$ cat src/rtl/pixel_window_source.sv
`default_nettype none
// ============================================================================
// Module   : pixel_window_source
// Brief    : Turns a serial line of RGB pixels into one centred horizontal
//            WINDOW-pixel window per pixel, with border fill at line ends.
//            Define WINDOW_ZERO_BORDER_EN for zero fill instead of replication.
// Revision : 1.0 - initial release
// ============================================================================
module pixel_window_source #(
    parameter int PIXEL_WIDTH = 24,
    parameter int WINDOW      = 5,
    parameter int LINE_WIDTH  = 640
) (
    input  logic                          clock,
    input  logic                          reset_n,
    input  logic [PIXEL_WIDTH-1:0]        in_pixel,
    input  logic                          in_valid,
    input  logic                          in_sol,
    output logic                          in_ready,
    output logic [WINDOW*PIXEL_WIDTH-1:0] out_window,
    output logic                          out_valid,
    input  logic                          out_ready,
    output logic                          out_sol,
    output logic                          out_eol,
    output logic                          sol_error
);

    localparam int c_col_w  = $clog2(LINE_WIDTH);
    localparam int c_fcnt_w = $clog2(WINDOW / 2 + 1);

    localparam logic [c_col_w-1:0]  c_last   = c_col_w'(LINE_WIDTH - 1);
    localparam logic [c_col_w-1:0]  c_half   = c_col_w'(WINDOW / 2);
    localparam logic [c_fcnt_w-1:0] c_half_f = c_fcnt_w'(WINDOW / 2);

    typedef enum logic [1:0] {
        S_IDLE  = 2'd0,
        S_FILL  = 2'd1,
        S_RUN   = 2'd2,
        S_FLUSH = 2'd3
    } state_t;

    state_t                  r_state;
    state_t                  w_state_nxt;

    // r_hist[WINDOW-1] is the newest pixel; the window is the history itself
    logic [PIXEL_WIDTH-1:0]  r_hist [WINDOW];
    logic [c_col_w-1:0]      r_col;
    logic [c_fcnt_w-1:0]     r_fcnt;
    logic                    r_out_valid;
    logic                    r_out_sol;
    logic                    r_out_eol;
    logic                    r_sol_error;

    logic                    w_rdy_state;
    logic                    w_in_ready;
    logic                    w_accept;
    logic                    w_take;
    logic [c_col_w-1:0]      w_col_inc;
    logic [c_fcnt_w-1:0]     w_fcnt_inc;
    logic [PIXEL_WIDTH-1:0]  w_head_fill;
    logic [PIXEL_WIDTH-1:0]  w_tail_fill;

`ifdef WINDOW_ZERO_BORDER_EN
    assign w_head_fill = '0;
    assign w_tail_fill = '0;
`else
    assign w_head_fill = in_pixel;
    assign w_tail_fill = r_hist[WINDOW-1];
`endif

    assign w_col_inc  = r_col + 1'b1;
    assign w_fcnt_inc = r_fcnt + 1'b1;

    always_ff @(posedge clock) begin
        if (!reset_n) begin
            r_state <= S_IDLE;
        end else begin
            r_state <= w_state_nxt;
        end
    end

    always_comb begin
        w_state_nxt = r_state;
        w_rdy_state = 1'b0;
        case (r_state)
            S_IDLE:  w_rdy_state = 1'b1;
            S_FILL:  w_rdy_state = 1'b1;
            S_RUN:   w_rdy_state = !r_out_valid || out_ready;
            default: w_rdy_state = 1'b0;
        endcase

        w_in_ready = reset_n && w_rdy_state;
        w_accept   = in_valid && w_in_ready;
        w_take     = r_out_valid && out_ready;

        // A start-of-line pixel always begins a fresh line, wherever it lands
        if (w_accept && in_sol) begin
            w_state_nxt = S_FILL;
        end else begin
            case (r_state)
                S_FILL: begin
                    if (w_accept && (w_col_inc == c_half)) begin
                        w_state_nxt = (c_half == c_last) ? S_FLUSH : S_RUN;
                    end
                end
                S_RUN: begin
                    if (w_accept && (w_col_inc == c_last)) begin
                        w_state_nxt = S_FLUSH;
                    end
                end
                S_FLUSH: begin
                    if (w_take && (r_fcnt == c_half_f)) begin
                        w_state_nxt = S_IDLE;
                    end
                end
                default: w_state_nxt = r_state;
            endcase
        end
    end

    always_ff @(posedge clock) begin
        if (!reset_n) begin
            for (int k = 0; k < WINDOW; k++) begin
                r_hist[k] <= '0;
            end
            r_col       <= '0;
            r_fcnt      <= '0;
            r_out_valid <= 1'b0;
            r_out_sol   <= 1'b0;
            r_out_eol   <= 1'b0;
            r_sol_error <= 1'b0;
        end else begin
            r_sol_error <= 1'b0;
            if (w_accept && in_sol) begin
                // Pre-load the columns left of column 0 with the border value
                for (int k = 0; k < WINDOW - 1; k++) begin
                    r_hist[k] <= w_head_fill;
                end
                r_hist[WINDOW-1] <= in_pixel;
                r_col            <= '0;
                r_fcnt           <= '0;
                r_out_valid      <= 1'b0;
                r_out_sol        <= 1'b0;
                r_out_eol        <= 1'b0;
                r_sol_error      <= (r_state != S_IDLE);
            end else if (w_accept && (r_state != S_IDLE)) begin
                for (int k = 0; k < WINDOW - 1; k++) begin
                    r_hist[k] <= r_hist[k+1];
                end
                r_hist[WINDOW-1] <= in_pixel;
                r_col            <= w_col_inc;
                r_out_valid      <= (r_state == S_RUN) || (w_col_inc == c_half);
                r_out_sol        <= (r_state == S_FILL) && (w_col_inc == c_half);
                r_out_eol        <= 1'b0;
            end else if (w_take) begin
                if ((r_state == S_FLUSH) && (r_fcnt != c_half_f)) begin
                    // Past the last column: shift border pixels in from the right
                    for (int k = 0; k < WINDOW - 1; k++) begin
                        r_hist[k] <= r_hist[k+1];
                    end
                    r_hist[WINDOW-1] <= w_tail_fill;
                    r_fcnt           <= w_fcnt_inc;
                    r_out_sol        <= 1'b0;
                    r_out_eol        <= (w_fcnt_inc == c_half_f);
                end else begin
                    r_out_valid <= 1'b0;
                    r_out_sol   <= 1'b0;
                    r_out_eol   <= 1'b0;
                end
            end
        end
    end

    for (genvar g = 0; g < WINDOW; g++) begin : g_pack
        assign out_window[g*PIXEL_WIDTH +: PIXEL_WIDTH] = r_hist[g];
    end

    assign in_ready  = w_in_ready;
    assign out_valid = r_out_valid;
    assign out_sol   = r_out_sol;
    assign out_eol   = r_out_eol;
    assign sol_error = r_sol_error;

endmodule

`default_nettype wire

$ cat config.mk
export PLATFORM = asap7
export DESIGN_NAME = pixel_window_source
export DESIGN_NICKNAME = d
export VERILOG_FILES = /design/src/rtl/pixel_window_source.sv
export SDC_FILE = /design/constraint.sdc
export NUM_CORES = 1
export LEC_CHECK = 0
export BUFFER_PORTS_ARGS = -buffer_cell BUFx2_ASAP7_75t_R
export CAP_MARGIN = 20
export CORE_MARGIN = 0.75
export CORE_UTILIZATION = 54
export CORNER = TC
export DETAILED_ROUTE_END_ITERATION = 8
export MAX_ROUTING_LAYER = M5
export PLACE_DENSITY_LB_ADDON = 0.1
export SYNTH_ARGS = -nofsm -noshare
export SYNTH_HDL_FRONTEND = slang
export SYNTH_SLANG_ARGS = --single-unit
$ cat constraint.sdc
# times in ps, capacitances in fF
create_clock -name clock -period 312 [get_ports clock]
set_input_delay 62.4 -clock clock [delete_from_list [all_inputs] [get_ports clock]]
set_output_delay 62.4 -clock clock [all_outputs]
set_load 5 [all_outputs]
==> parameters.txt, run 1 <==
Parameter                              Value

STA
  Worst slew slack as a fraction of its limit    70.6%
  Worst Clk Skew    4.61 ps
  Final count of hold timing violations    0
  Worst hold-check slack    3.98 ps
  Unrepaired setup endpoints after global routing    false
  Clock period minus final worst setup slack    around 300 ps
  Final period util    a little over nine tenths
  Achievable frequency    3.30 GHz
  Smallest setup slack after layout    8.63 ps
  Slew Viols, Final    0
  Transition time of the tightest slew-check pin    roughly 94 ps
  # setup viols final    0
  Final-layout setup total negative slack    0 ps

Clocking
  Reg clk slew, reported paths    14 ps
  Clock buffers created by TritonCTS    17
  Clock sinks    138
  Buffer count from post-CTS setup fixing    0
  Maximum buffer depth of the clock tree    2
  Clock insertion delay at the later pin of the skew report    a little over 80 ps
  CTS tree    done
  H-tree levels    4
  Root buffer cell    BUFx4_ASAP7_75t_R

Routing
  First-pass iteration count of the detailed router    5
  Wl on M2    560 um
  Vias after detailed routing    5,848
  Average detailed-routed wire length per instance    1.93 um
  Final Routed Wirelength    1570 um
  Routed wire length on M3    728 um
  Number of routed nets with antenna violations    0
  Via/cell ratio    between 7 and 8
  Iteration-0 DRC count of the detailed router    260
  Post-route DRC    0
  Sum of M4 wire segment lengths after detailed routing    197 um

Floorplanning
  Width of the chip    roughly 14 um
  Die extent in y    roughly 14 um
  Top-level I/O count    roughly 150
  Std cell rows    between 40 and 50
  Die ar.    182 sq um
  Initial core utilization    54.6%
  Core region area    142 sq um

Place
  Worst setup slack before clock tree synthesis    between 10 and 15 ps
  Estimated wirelength of the detail-placed design    1090 um
  Global placer's final weighted congestion    0.576
  Port Buf Inserts    roughly 150

Layout
  Fill cell count    about 730
  Count of antenna diodes in the layout    0
  Post-synthesis to final-layout area growth    25.0%
  Nets    742
  Ratio of cells with drive above 1 in the final layout    41.7%

Pwr
  Portion of total power attributed to combinational logic    14.2%
  Leakage dissipation    about 0.09 uW
  Total power of the final layout    1280 uW
  Switching power as a share of total power    approximately 26%
  Psw    331 uW
  Pwr/cell area    13,200 nW/um^2
  Int Power    953 uW
  Clock Power Share    just over 40%
  Highest ir drop seen on vdd    roughly 0.0044 V
  Sequential Power Share    between 40% and 50%

Global routing
  Overflow after GRT    0
  Grt peak-use layer    M2
  Maximum number of pins on one net before global-route repair    61
  Grt M2 use    24.0%
  M3 usage in global routing    20.4%
  Total Routing Usage GR    approximately 14%
  Number of global-route vias before repair    approximately 5,300
  Routing usage on M4    3.48%
  Wire length of the first global-routing pass    2490 um

Setup path
  Critical path required time    around 380 ps
  FF-to-FF Start    r_state[1]$_SDFFE_PP0P_
  Worst-path cell chain    BUFx3 > OR4x1 > OAI22x1 > BUFx24 > AO221x2
  Worst Path Arrival    roughly 370 ps
  Highest fanout seen on the critical path    60
  Worst reg-to-reg setup slack    roughly 8.6 ps
  Critical Path Slowest Stage Cell    DFFHQNx1_ASAP7_75t_R
  Startpoint class of the critical path    register
  Top delay family on crit path    compound AO/OA/AOI/OAI gates
  Worst-case reg-to-reg path depth    5
  Endpoint of the most critical register-to-register path    r_hist[0][29]$_DFFE_PP_
  Logic depth of the worst setup path including buffers    5
  CP bufs+invs    2
  Delay of the slowest cell on the worst path    68 ps
  Worst Setup End Kind    register
  Critical path class    register to register

Worst hold path
  Worst hold endpoint    r_hist[0][104]$_DFFE_PP_
  Origin of the worst min-delay path    in_pixel[8]
  Number of cells on the worst hold path    2
  Kind of path behind the tightest hold check    primary input to register

Synthesis
  Cell accounting for the most synthesized area    DFFHQNx1_ASAP7_75t_R
  Synthesized netlist cell count    around 540
  Number of nets in the synthesized netlist    568
  Proportion of register bits with asynchronous set or reset after synthesis    0%
  #FFs+latches synth    138
  Distinct cells, synth    31
  Yosys top cell area share    around 52%
  Cell area after synthesis    roughly 80 sq um
  Most used flip-flop cell after synthesis    DFFHQNx1_ASAP7_75t_R
  Avg Inst Size Synth    0.144 sq um
  Synth top area cells    DFFHQNx1_ASAP7_75t_R (52%), AO221x1_ASAP7_75t_R (10%), AO221x2_ASAP7_75t_R (8.2%), INVx1_ASAP7_75t_R (7.4%), AND3x1_ASAP7_75t_R (3.9%)
  Yosys synthesis warning count    1
  Most numerous cell in the Yosys netlist    DFFHQNx1_ASAP7_75t_R
  Seq/Total Area, Yosys    51.7%
  Commonest cells in the netlist    DFFHQNx1_ASAP7_75t_R (138), INVx1_ASAP7_75t_R (132), AO221x1_ASAP7_75t_R (56), AO221x2_ASAP7_75t_R (40), AND3x1_ASAP7_75t_R (35)

Job
  Max-cap violations    0

Outcome
  Outcome    finished clean
worst max-delay path by stage:
| stage | start | end | slack [ps] |
|---|---|---|---|
| after floorplan | out_valid$_SDFFE_PP0P_ | r_hist[0][24]$_DFFE_PP_ | 17 |
| after detailed placement | out_ready | r_hist[0][8]$_DFFE_PP_ | 10 |
| final | r_state[1]$_SDFFE_PP0P_ | r_hist[0][29]$_DFFE_PP_ | 9 |
| after global routing | r_state[1]$_SDFFE_PP0P_ | r_hist[0][6]$_DFFE_PP_ | 0.2 |
| after global placement | out_ready | r_hist[0][12]$_DFFE_PP_ | 14 |
| after CTS | r_state[0]$_SDFFE_PN0P_ | r_hist[0][103]$_DFFE_PP_ | 10 |
layout by cell type, fill, tap and decap left out, types with 4 or more instances in the layout:
cell type / count
BUFx10_ASAP7_75t_R: 19
AND3x1_ASAP7_75t_R: 35
INVx3_ASAP7_75t_R: 6
AO32x1_ASAP7_75t_R: 24
OA21x2_ASAP7_75t_R: 7
DFFHQNx1_ASAP7_75t_R: 138
OR3x1_ASAP7_75t_R: 8
OR4x1_ASAP7_75t_R: 5
BUFx3_ASAP7_75t_R: 16
BUFx6f_ASAP7_75t_R: 4
INVx1_ASAP7_75t_R: 132
AO221x2_ASAP7_75t_R: 40
NAND2x1_ASAP7_75t_R: 7
AND2x2_ASAP7_75t_R: 12
BUFx2_ASAP7_75t_R: 175
AO221x1_ASAP7_75t_R: 56
worst register-to-register path: stages, from the launching register on:
cell and delay, ps:
DFFHQNx1_ASAP7_75t_R 68, BUFx3_ASAP7_75t_R 32, OR4x1_ASAP7_75t_R 51, OAI22x1_ASAP7_75t_R 33, BUFx24_ASAP7_75t_R 39, AO221x2_ASAP7_75t_R 66
routing by layer:
layer | vias to the layer above | part of all wire [%]
M1 | 2258 | -
M2 | 2966 | 36
M3 | 505 | 46
M4 | 119 | 13
M5 | 0 | 5.4
M6 | 0 | 0
M7 | - | 0
area by class of cell:
cell class | instances | area (sq um) | area share, %
repair buffers | 194 | 15.0 | 15.5
inverters | 134 | 5.89 | 6.06
flip-flops and latches | 138 | 40.2 | 41.4
clock buffers | 24 | 4.68 | 4.81
clock inverters | 8 | 0.642 | 0.660
multi-input cells | 228 | 28.2 | 29.0
well taps | 88 | 2.57 | 2.64
registers in the layout (all words and copies together), names as in the netlist:
signal	count
sol_error	1
r_hist	120
r_state	2
out_eol	1
r_col	10
r_fcnt	2
out_sol	1
out_valid	1
cells by family (layout without fill, tap and decap cells):
family / after synthesis / after routing / synth area share (%)
and+or+nand+nor: 83 / 83 / 9.95
buffers and inverters: 173 / 360 / 12.1
AOI/OAI and AO/OA: 139 / 139 / 25.0
DFF: 138 / 138 / 51.7
xor gates and xnor gates: 6 / 6 / 1.24
stage by stage:
step,instance area (sq um),cells,utilization [%]
finish,97.2,814,68.3
detailed placement,90.4,762,63.5
global placement,90.4,762,63.5
CTS,96.4,803,67.7
floorplan,77.8,539,-
global route,97.2,814,68.3
what timing repair did:
action                     in CTS  in global routing
setup endpoints to repair       0                  1
resized for setup               0                  1
hold endpoints to repair        9                 11
hold buffers                    9                 11
power groups by stage:
stage | combinational (uW) | sequential, uW | clock (uW)
floorplan | 132 | 590 | 0
global placement | 177 | 591 | 0
finish | 183 | 576 | 526
CTS | 181 | 576 | 531
detailed placement | 179 | 591 | 0
global route | 190 | 576 | 547
(Power assumes the default switching activity.)
==> run 2, diff against run 1 <==
--- a/config.mk
+++ b/config.mk
@@ -10,9 +10,11 @@
 export CORE_MARGIN = 0.75
 export CORE_UTILIZATION = 54
 export CORNER = TC
+export CTS_CLUSTER_SIZE = 10
 export DETAILED_ROUTE_END_ITERATION = 8
 export MAX_ROUTING_LAYER = M5
 export PLACE_DENSITY_LB_ADDON = 0.1
+export SETUP_SLACK_MARGIN = 30.0
 export SYNTH_ARGS = -nofsm -noshare
 export SYNTH_HDL_FRONTEND = slang
 export SYNTH_SLANG_ARGS = --single-unit
==> run 2 against run 1 <==
  * Cell count up 6.9%
  * Combinational power up 16%
  * Clock-buffer cell count up 2
  * First-iteration DRC count down 0.38%
  * Utilization up 6.3 points
  * Clock skew up 0.82 ps
  * Global-route usage up 0.48 points
  * Maximum frequency up 3.8%
  * Sequential share of layout area down 3.5 points
  * Sequential power about the same
  * Worst setup slack better by 11 ps
  * Highest routed layer unchanged
  * Cell area up 9.3%
==> parameters.txt, run 2 (same netlist as run 1, synthesis figures left out) <==
Parameter                              Value

Routing
  Number of routed nets with antenna violations    0 (unchanged)
  Average detailed-routed wire length per instance    2.04 um (+5.5%)
  Routed wire length on M3    808 um (+11%)
  Iteration-0 DRC count of the detailed router    259 (-0.38%)
  Wl on M2    627 um (+12%)
  Vias after detailed routing    6,258 (+7.0%)
  Final Routed Wirelength    1770 um (+13%)
  First-pass iteration count of the detailed router    5 (unchanged)
  Post-route DRC    0 (unchanged)
  Via/cell ratio    7.19 (+0.12%)
  Sum of M4 wire segment lengths after detailed routing    242 um (+23%)

Global routing
  Total Routing Usage GR    14.3% (+0.48 points)
  Overflow after GRT    0 (unchanged)
  Number of global-route vias before repair    5,358 (+1.7%)
  Maximum number of pins on one net before global-route repair    41 (-33%)
  Wire length of the first global-routing pass    2530 um (+1.5%)

STA
  Final period util    93.7% (-3.5 points)
  Worst slew slack as a fraction of its limit    70.9% (+0.30 points)
  Final-layout setup total negative slack    0 ps (unchanged)
  Clock period minus final worst setup slack    292 ps (-11.1 ps)
  Achievable frequency    3.42 GHz (+3.8%)
  Final count of hold timing violations    0 (unchanged)
  Worst Clk Skew    5.44 ps (+0.825 ps)
  Worst hold-check slack    4.30 ps (+0.312 ps)
  Unrepaired setup endpoints after global routing    true
  Transition time of the tightest slew-check pin    93.1 ps (-0.965 ps)
  # setup viols final    0 (unchanged)
  Slew Viols, Final    0 (unchanged)

Setup path
  Worst Setup End Kind    register
  Worst-path cell chain    BUFx6f > OR4x1 > BUFx3 > OAI22x1 > BUFx3 > BUFx6f > BUFx6f > AO221x2
  Worst Path Arrival    360 ps (-11 ps)
  Delay of the slowest cell on the worst path    70 ps (+3 ps)
  Top delay family on crit path    buffers and inverters
  Critical Path Slowest Stage Cell    DFFHQNx2_ASAP7_75t_R
  Startpoint class of the critical path    register
  CP bufs+invs    5 (+3)
  Critical path class    register to register
  Cell repeated most along the worst path    BUFx6f_ASAP7_75t_R
  Worst reg-to-reg setup slack    20 ps (+11 ps)
  Critical path required time    380 ps (about the same)
  Highest fanout seen on the critical path    12 (-80%)

Layout
  Ratio of cells with drive above 1 in the final layout    46.5% (+4.8 points)
  Commonest cells after routing, fill and taps aside    BUFx2_ASAP7_75t_R (174), DFFHQNx1_ASAP7_75t_R (137), INVx1_ASAP7_75t_R (130)
  Top Registers    r_hist x120, r_col x10
  Register with the highest flop count    r_hist
  Nets    798 (+7.5%)
  Count of antenna diodes in the layout    0 (unchanged)
  Number of flip-flops in the largest register    120 (unchanged)
  Post-synthesis to final-layout area growth    36.6%
  Most common cell after layout, fill and taps aside    BUFx2_ASAP7_75t_R
  Final std cells w/o fill    870 (+6.9%)

Outcome
  Outcome    finished clean

Pwr
  Int Power    1010 uW (+6.3%)
  Sequential Power Share    42.5% (-2.3 points)
  Portion of total power attributed to combinational logic    15.6% (+1.4 points)
  Pwr/cell area    12,800 nW/um^2 (-3.4%)
  Leakage dissipation    0.110 uW (+20%)
  Psw    342 uW (+3.3%)
  Switching power as a share of total power    25.3% (-0.54 points)
  Total power of the final layout    1360 uW (+5.5%)
  Highest ir drop seen on vdd    0.00422 V (-4.6%)
  Clock Power Share    41.9% (+0.9 points)

Worst hold path
  Kind of path behind the tightest hold check    primary input to register

Clocking
  Clock insertion delay at the later pin of the skew report    83 ps (about the same)
  Maximum buffer depth of the clock tree    2 (unchanged)
  Clock buffers created by TritonCTS    17 (unchanged)
  Reg clk slew, reported paths    15 ps (about the same)
  Clock sinks    138 (unchanged)
  H-tree levels    4 (unchanged)
  Root buffer cell    BUFx4_ASAP7_75t_R
  CTS tree    done

Floorplanning
  Initial core utilization    54.6% (unchanged)
  Width of the chip    13.5 um (unchanged)
  Top-level I/O count    154 (unchanged)
  Die ar.    182 sq um (unchanged)
  Core region area    142 sq um (unchanged)
  Die extent in y    13.5 um (unchanged)
  Std cell rows    44 (unchanged)

Place
  Placed instance count    761 (-0.13%)
  Global placer's final weighted congestion    0.592 (+2.7%)
  Estimated wirelength of the detail-placed design    1090 um (+0.51%)
  Port Buf Inserts    153 (unchanged)

Job
  Max-cap violations    0 (unchanged)
-- run 2: path summary, 6_finish.rpt --
| path | depth (start not counted) | from | endpoint |
|---|---|---|---|
| worst max register to register | 8 | r_state[0]$_SDFFE_PN0P_ | r_hist[0][32]$_DFFE_PP_ |
| worst min-delay path | 2 | in_pixel[7] | r_hist[0][103]$_DFFE_PP_ |
| worst min register to register | 2 | r_hist[0][109]$_DFFE_PP_ | r_hist[0][85]$_DFFE_PP_ |
| worst max-delay path | 8 | r_state[0]$_SDFFE_PN0P_ | r_hist[0][32]$_DFFE_PP_ |
-- run 2: metal layers --
layer	track usage, %	up-vias	part of all wire (%)
M1	-	2372	-
M2	25.5	3189	35
M3	20.7	574	46
M4	3.24	123	14
M5	4.55	0	5.3
M6	-	0	0
M7	-	-	0
-- run 2: cell type report --
| cell class | count | area [sq um] |
|---|---|---|
| Sequential cell | 138 | 40.3 |
| Fill cell | 677 | 36.1 |
| Multi-Input combinational cell | 229 | 28.6 |
| Timing Repair Buffer | 249 | 23.1 |
| Inverter | 134 | 5.92 |
| Clock buffer | 26 | 5.28 |
| Tap cell | 88 | 2.57 |
| Clock inverter | 6 | 0.496 |
-- run 2: repair_timing --
item	in CTS	in global routing
gates resized for setup	21	50
pin swaps	6	34
hold endpoints to repair	3	18
endpoints found under the setup margin	125	107
hold buffers	3	18
setup buffers	15	23
cloned	7	11
-- run 2: power groups by stage --
stage,registers (uW),logic (uW),clock network (uW)
after CTS,576,189,570
after global placement,591,177,0
after detailed placement,592,179,0
after floorplan,590,132,0
final,576,212,568
after global routing,576,220,588
-- run 2: through the flow --
step | area, sq um | util (%) | setup slack [ps]
after floorplan | 78.0 | - | 23.9
after global placement | 90.3 | 63.4 | 13.2
after detailed placement | 90.3 | 63.4 | 6.63
after CTS | 99.3 | 69.7 | 16.7
after global routing | 106 | 74.6 | 13.3
final | 106 | 74.6 | 19.7
==> run 3, diff against run 2 <==
--- a/config.mk
+++ b/config.mk
@@ -8,7 +8,7 @@
 export BUFFER_PORTS_ARGS = -buffer_cell BUFx2_ASAP7_75t_R
 export CAP_MARGIN = 20
 export CORE_MARGIN = 0.75
-export CORE_UTILIZATION = 54
+export CORE_UTILIZATION = 58
 export CORNER = TC
 export CTS_CLUSTER_SIZE = 10
 export DETAILED_ROUTE_END_ITERATION = 8
==> constraint.sdc (replaced) <==
# times in ps, capacitances in fF
create_clock -name clock -period 350 [get_ports clock]
set_input_delay 70 -clock clock [delete_from_list [all_inputs] [get_ports clock]]
set_output_delay 70 -clock clock [all_outputs]
set_load 5 [all_outputs]
==> run 3 against run 2 <==
  * Maximum frequency down 11%
  * Worst setup slack better by 3.4 ps
  * Cell count down 10%
  * Cell area down 11%
  * Clock power down 14%
  * Utilization down 2.1 points
  * First-iteration DRC count up 15%
  * Wire length down 14%
  * Critical path depth down 1
  * Sequential share of layout area up 4.5 points
  * Hold slack better by 5.0 ps
  * Critical endpoint unchanged
  * Largest cell class unchanged
  * Highest routed layer unchanged
==> parameters.txt, run 3 (same netlist as run 1, synthesis figures left out) <==
Parameter                              Value

Job
  Max-cap violations    0 (unchanged)

Global routing
  Grt M2 use    25.6% (+0.083 points)
  Wire length of the first global-routing pass    2390 um (-5.5%)
  Maximum number of pins on one net before global-route repair    57 (+39%)
  M3 usage in global routing    20.7% (-0.026 points)
  Overflow after GRT    0 (unchanged)
  Routing usage on M4    3.79% (+0.55 points)
  Total Routing Usage GR    14.4% (+0.12 points)
  Grt peak-use layer    M2
  Number of global-route vias before repair    5,204 (-2.9%)

STA
  Final count of hold timing violations    0 (unchanged)
  Final-layout setup total negative slack    0 ps (unchanged)
  # setup viols final    0 (unchanged)
  Clock period minus final worst setup slack    327 ps (+34.6 ps)
  Worst hold-check slack    9.34 ps (+5.05 ps)
  Slew Viols, Final    0 (unchanged)
  Worst slew slack as a fraction of its limit    70.6% (-0.31 points)
  Transition time of the tightest slew-check pin    94.1 ps (+0.997 ps)
  Worst Clk Skew    4.55 ps (-0.893 ps)
  Achievable frequency    3.06 GHz (-11%)
  Unrepaired setup endpoints after global routing    true
  Final period util    93.4% (-0.28 points)

Setup path
  Worst Setup End Kind    register
  Critical path required time    417 ps (+38 ps)
  CP bufs+invs    3 (-2)
  Worst-path cell chain    INVx1 > AND2x2 > OAI21x1 > BUFx3 > OAI22x1 > BUFx8 > AO221x2
  Startpoint class of the critical path    register
  Critical Path Slowest Stage Cell    DFFHQNx2_ASAP7_75t_R
  CP startpoint    r_state[0]$_SDFFE_PN0P_
  FF-to-FF Start    r_state[0]$_SDFFE_PN0P_
  Delay of the slowest cell on the worst path    76 ps (+5 ps)
  Worst Path Arrival    394 ps (+34 ps)
  Critical path class    register to register
  Top delay family on crit path    buffers and inverters
  Highest fanout seen on the critical path    56 (+44)

Routing
  Final Routed Wirelength    1530 um (-14%)
  Vias after detailed routing    5,794 (-7.4%)
  First-pass iteration count of the detailed router    5 (unchanged)
  Post-route DRC    0 (unchanged)
  Average detailed-routed wire length per instance    1.96 um (-3.9%)
  Iteration-0 DRC count of the detailed router    299 (+15%)
  Number of routed nets with antenna violations    0 (unchanged)
  Via/cell ratio    7.42 (+3.1%)

Layout
  Number of flip-flops in the largest register    120 (unchanged)
  Nets    713 (-11%)
  Count of antenna diodes in the layout    0 (unchanged)
  Top Registers    r_hist x120, r_col x10
  Commonest cells after routing, fill and taps aside    BUFx2_ASAP7_75t_R (157), DFFHQNx1_ASAP7_75t_R (136), INVx1_ASAP7_75t_R (132)
  Ratio of cells with drive above 1 in the final layout    39.6% (-6.9 points)
  Post-synthesis to final-layout area growth    22.2%
  Register with the highest flop count    r_hist
  Most common cell after layout, fill and taps aside    BUFx2_ASAP7_75t_R
  Core utilization of the finished layout    72.5% (-2.1 points)

Pwr
  Leakage dissipation    0.0884 uW (-20%)
  Clock Power Share    42.2% (+0.3 points)
  Highest ir drop seen on vdd    0.00492 V (+17%)
  Switching power as a share of total power    24.4% (-0.88 points)
  Int Power    878 uW (-13%)
  Sequential Power Share    44.3% (+1.8 points)
  Psw    283 uW (-17%)
  Pwr/cell area    12,200 nW/um^2 (-4.2%)
  Portion of total power attributed to combinational logic    13.6% (-2.0 points)

Floorplanning
  Std cell rows    42 (-4.5%)
  Die ar.    171 sq um (-6.1%)
  Top-level I/O count    154 (unchanged)
  Core region area    131 sq um (-8.0%)
  Initial core utilization    59.4% (+4.7 points)
  Die extent in y    13.1 um (-3.1%)
  Width of the chip    13.1 um (-3.1%)

Place
  Global placer's final weighted congestion    0.577 (-2.5%)
  Estimated wirelength of the detail-placed design    1070 um (-2.0%)
  Port Buf Inserts    153 (unchanged)

Clocking
  Buffer count from post-CTS setup fixing    0 (-15)
  CTS tree    done
  Number of hold buffers added after CTS    0 (-3)
  Clock sinks    138 (unchanged)
  Maximum buffer depth of the clock tree    2 (unchanged)
  Post-cts gate resize count    2 (-90%)
  Root buffer cell    BUFx4_ASAP7_75t_R
  H-tree levels    4 (unchanged)
  Clock buffers created by TritonCTS    17 (unchanged)
  Clock insertion delay at the later pin of the skew report    82 ps (about the same)
  Reg clk slew, reported paths    15 ps (about the same)

Outcome
  Outcome    finished clean

Worst hold path
  Origin of the worst min-delay path    in_pixel[16]
  Kind of path behind the tightest hold check    primary input to register
-- run 3: cell count changes in the layout (fill, tap and decap cells not counted), sizes merged --
cell | before | now
BUF | 275 | 195
INV | 140 | 136
AND3 | 37 | 36
-- run 3: cell type report --
class / count / area [sq um]
flip-flops and latches: 138 / 40.3
clock inverters: 2 / 0.146
multi-input cells: 228 / 28.2
clock buffers: 30 / 5.47
well taps: 84 / 2.45
inverters: 134 / 5.89
repair buffers: 165 / 12.6
fillers: 640 / 36.0
-- run 3: final timing paths --
path                         endpoint  cells after the start  slack (ps)
max           r_hist[0][32]$_DFFE_PP_                      7          23
min          r_hist[0][112]$_DFFE_PP_                      2           9
max reg2reg   r_hist[0][32]$_DFFE_PP_                      7          23
min reg2reg   r_hist[0][89]$_DFFE_PP_                      2          66
-- run 3: layer usage --
layer | vias to the layer above | routed length, um
M1 | 2200 | -
M4 | 112 | 225
M2 | 2903 | 513
M7 | - | 0
M3 | 579 | 708
M6 | 0 | 0
M5 | 0 | 80
-- run 3: power by group through the flow --
stage               sequential [uW]  clock [uW]  combinational [uW]
floorplan                       526           0                 117
global placement                528           0                 156
detailed placement              528           0                 157
CTS                             514         494                 158
global route                    515         509                 164
finish                          514         490                 157
-- run 3: metrics by stage --
| step | area (sq um) | power [uW] | instances | setup slack, ps |
|---|---|---|---|---|
| after floorplan | 77.8 | 644 | 539 | 53.9 |
| after global placement | 89.3 | 683 | 749 | 29.0 |
| after detailed placement | 89.3 | 685 | 749 | 24.0 |
| after CTS | 94.9 | 1170 | 781 | 33.9 |
| after global routing | 95.0 | 1190 | 781 | 26.1 |
| final | 95.0 | 1160 | 781 | 23.1 |
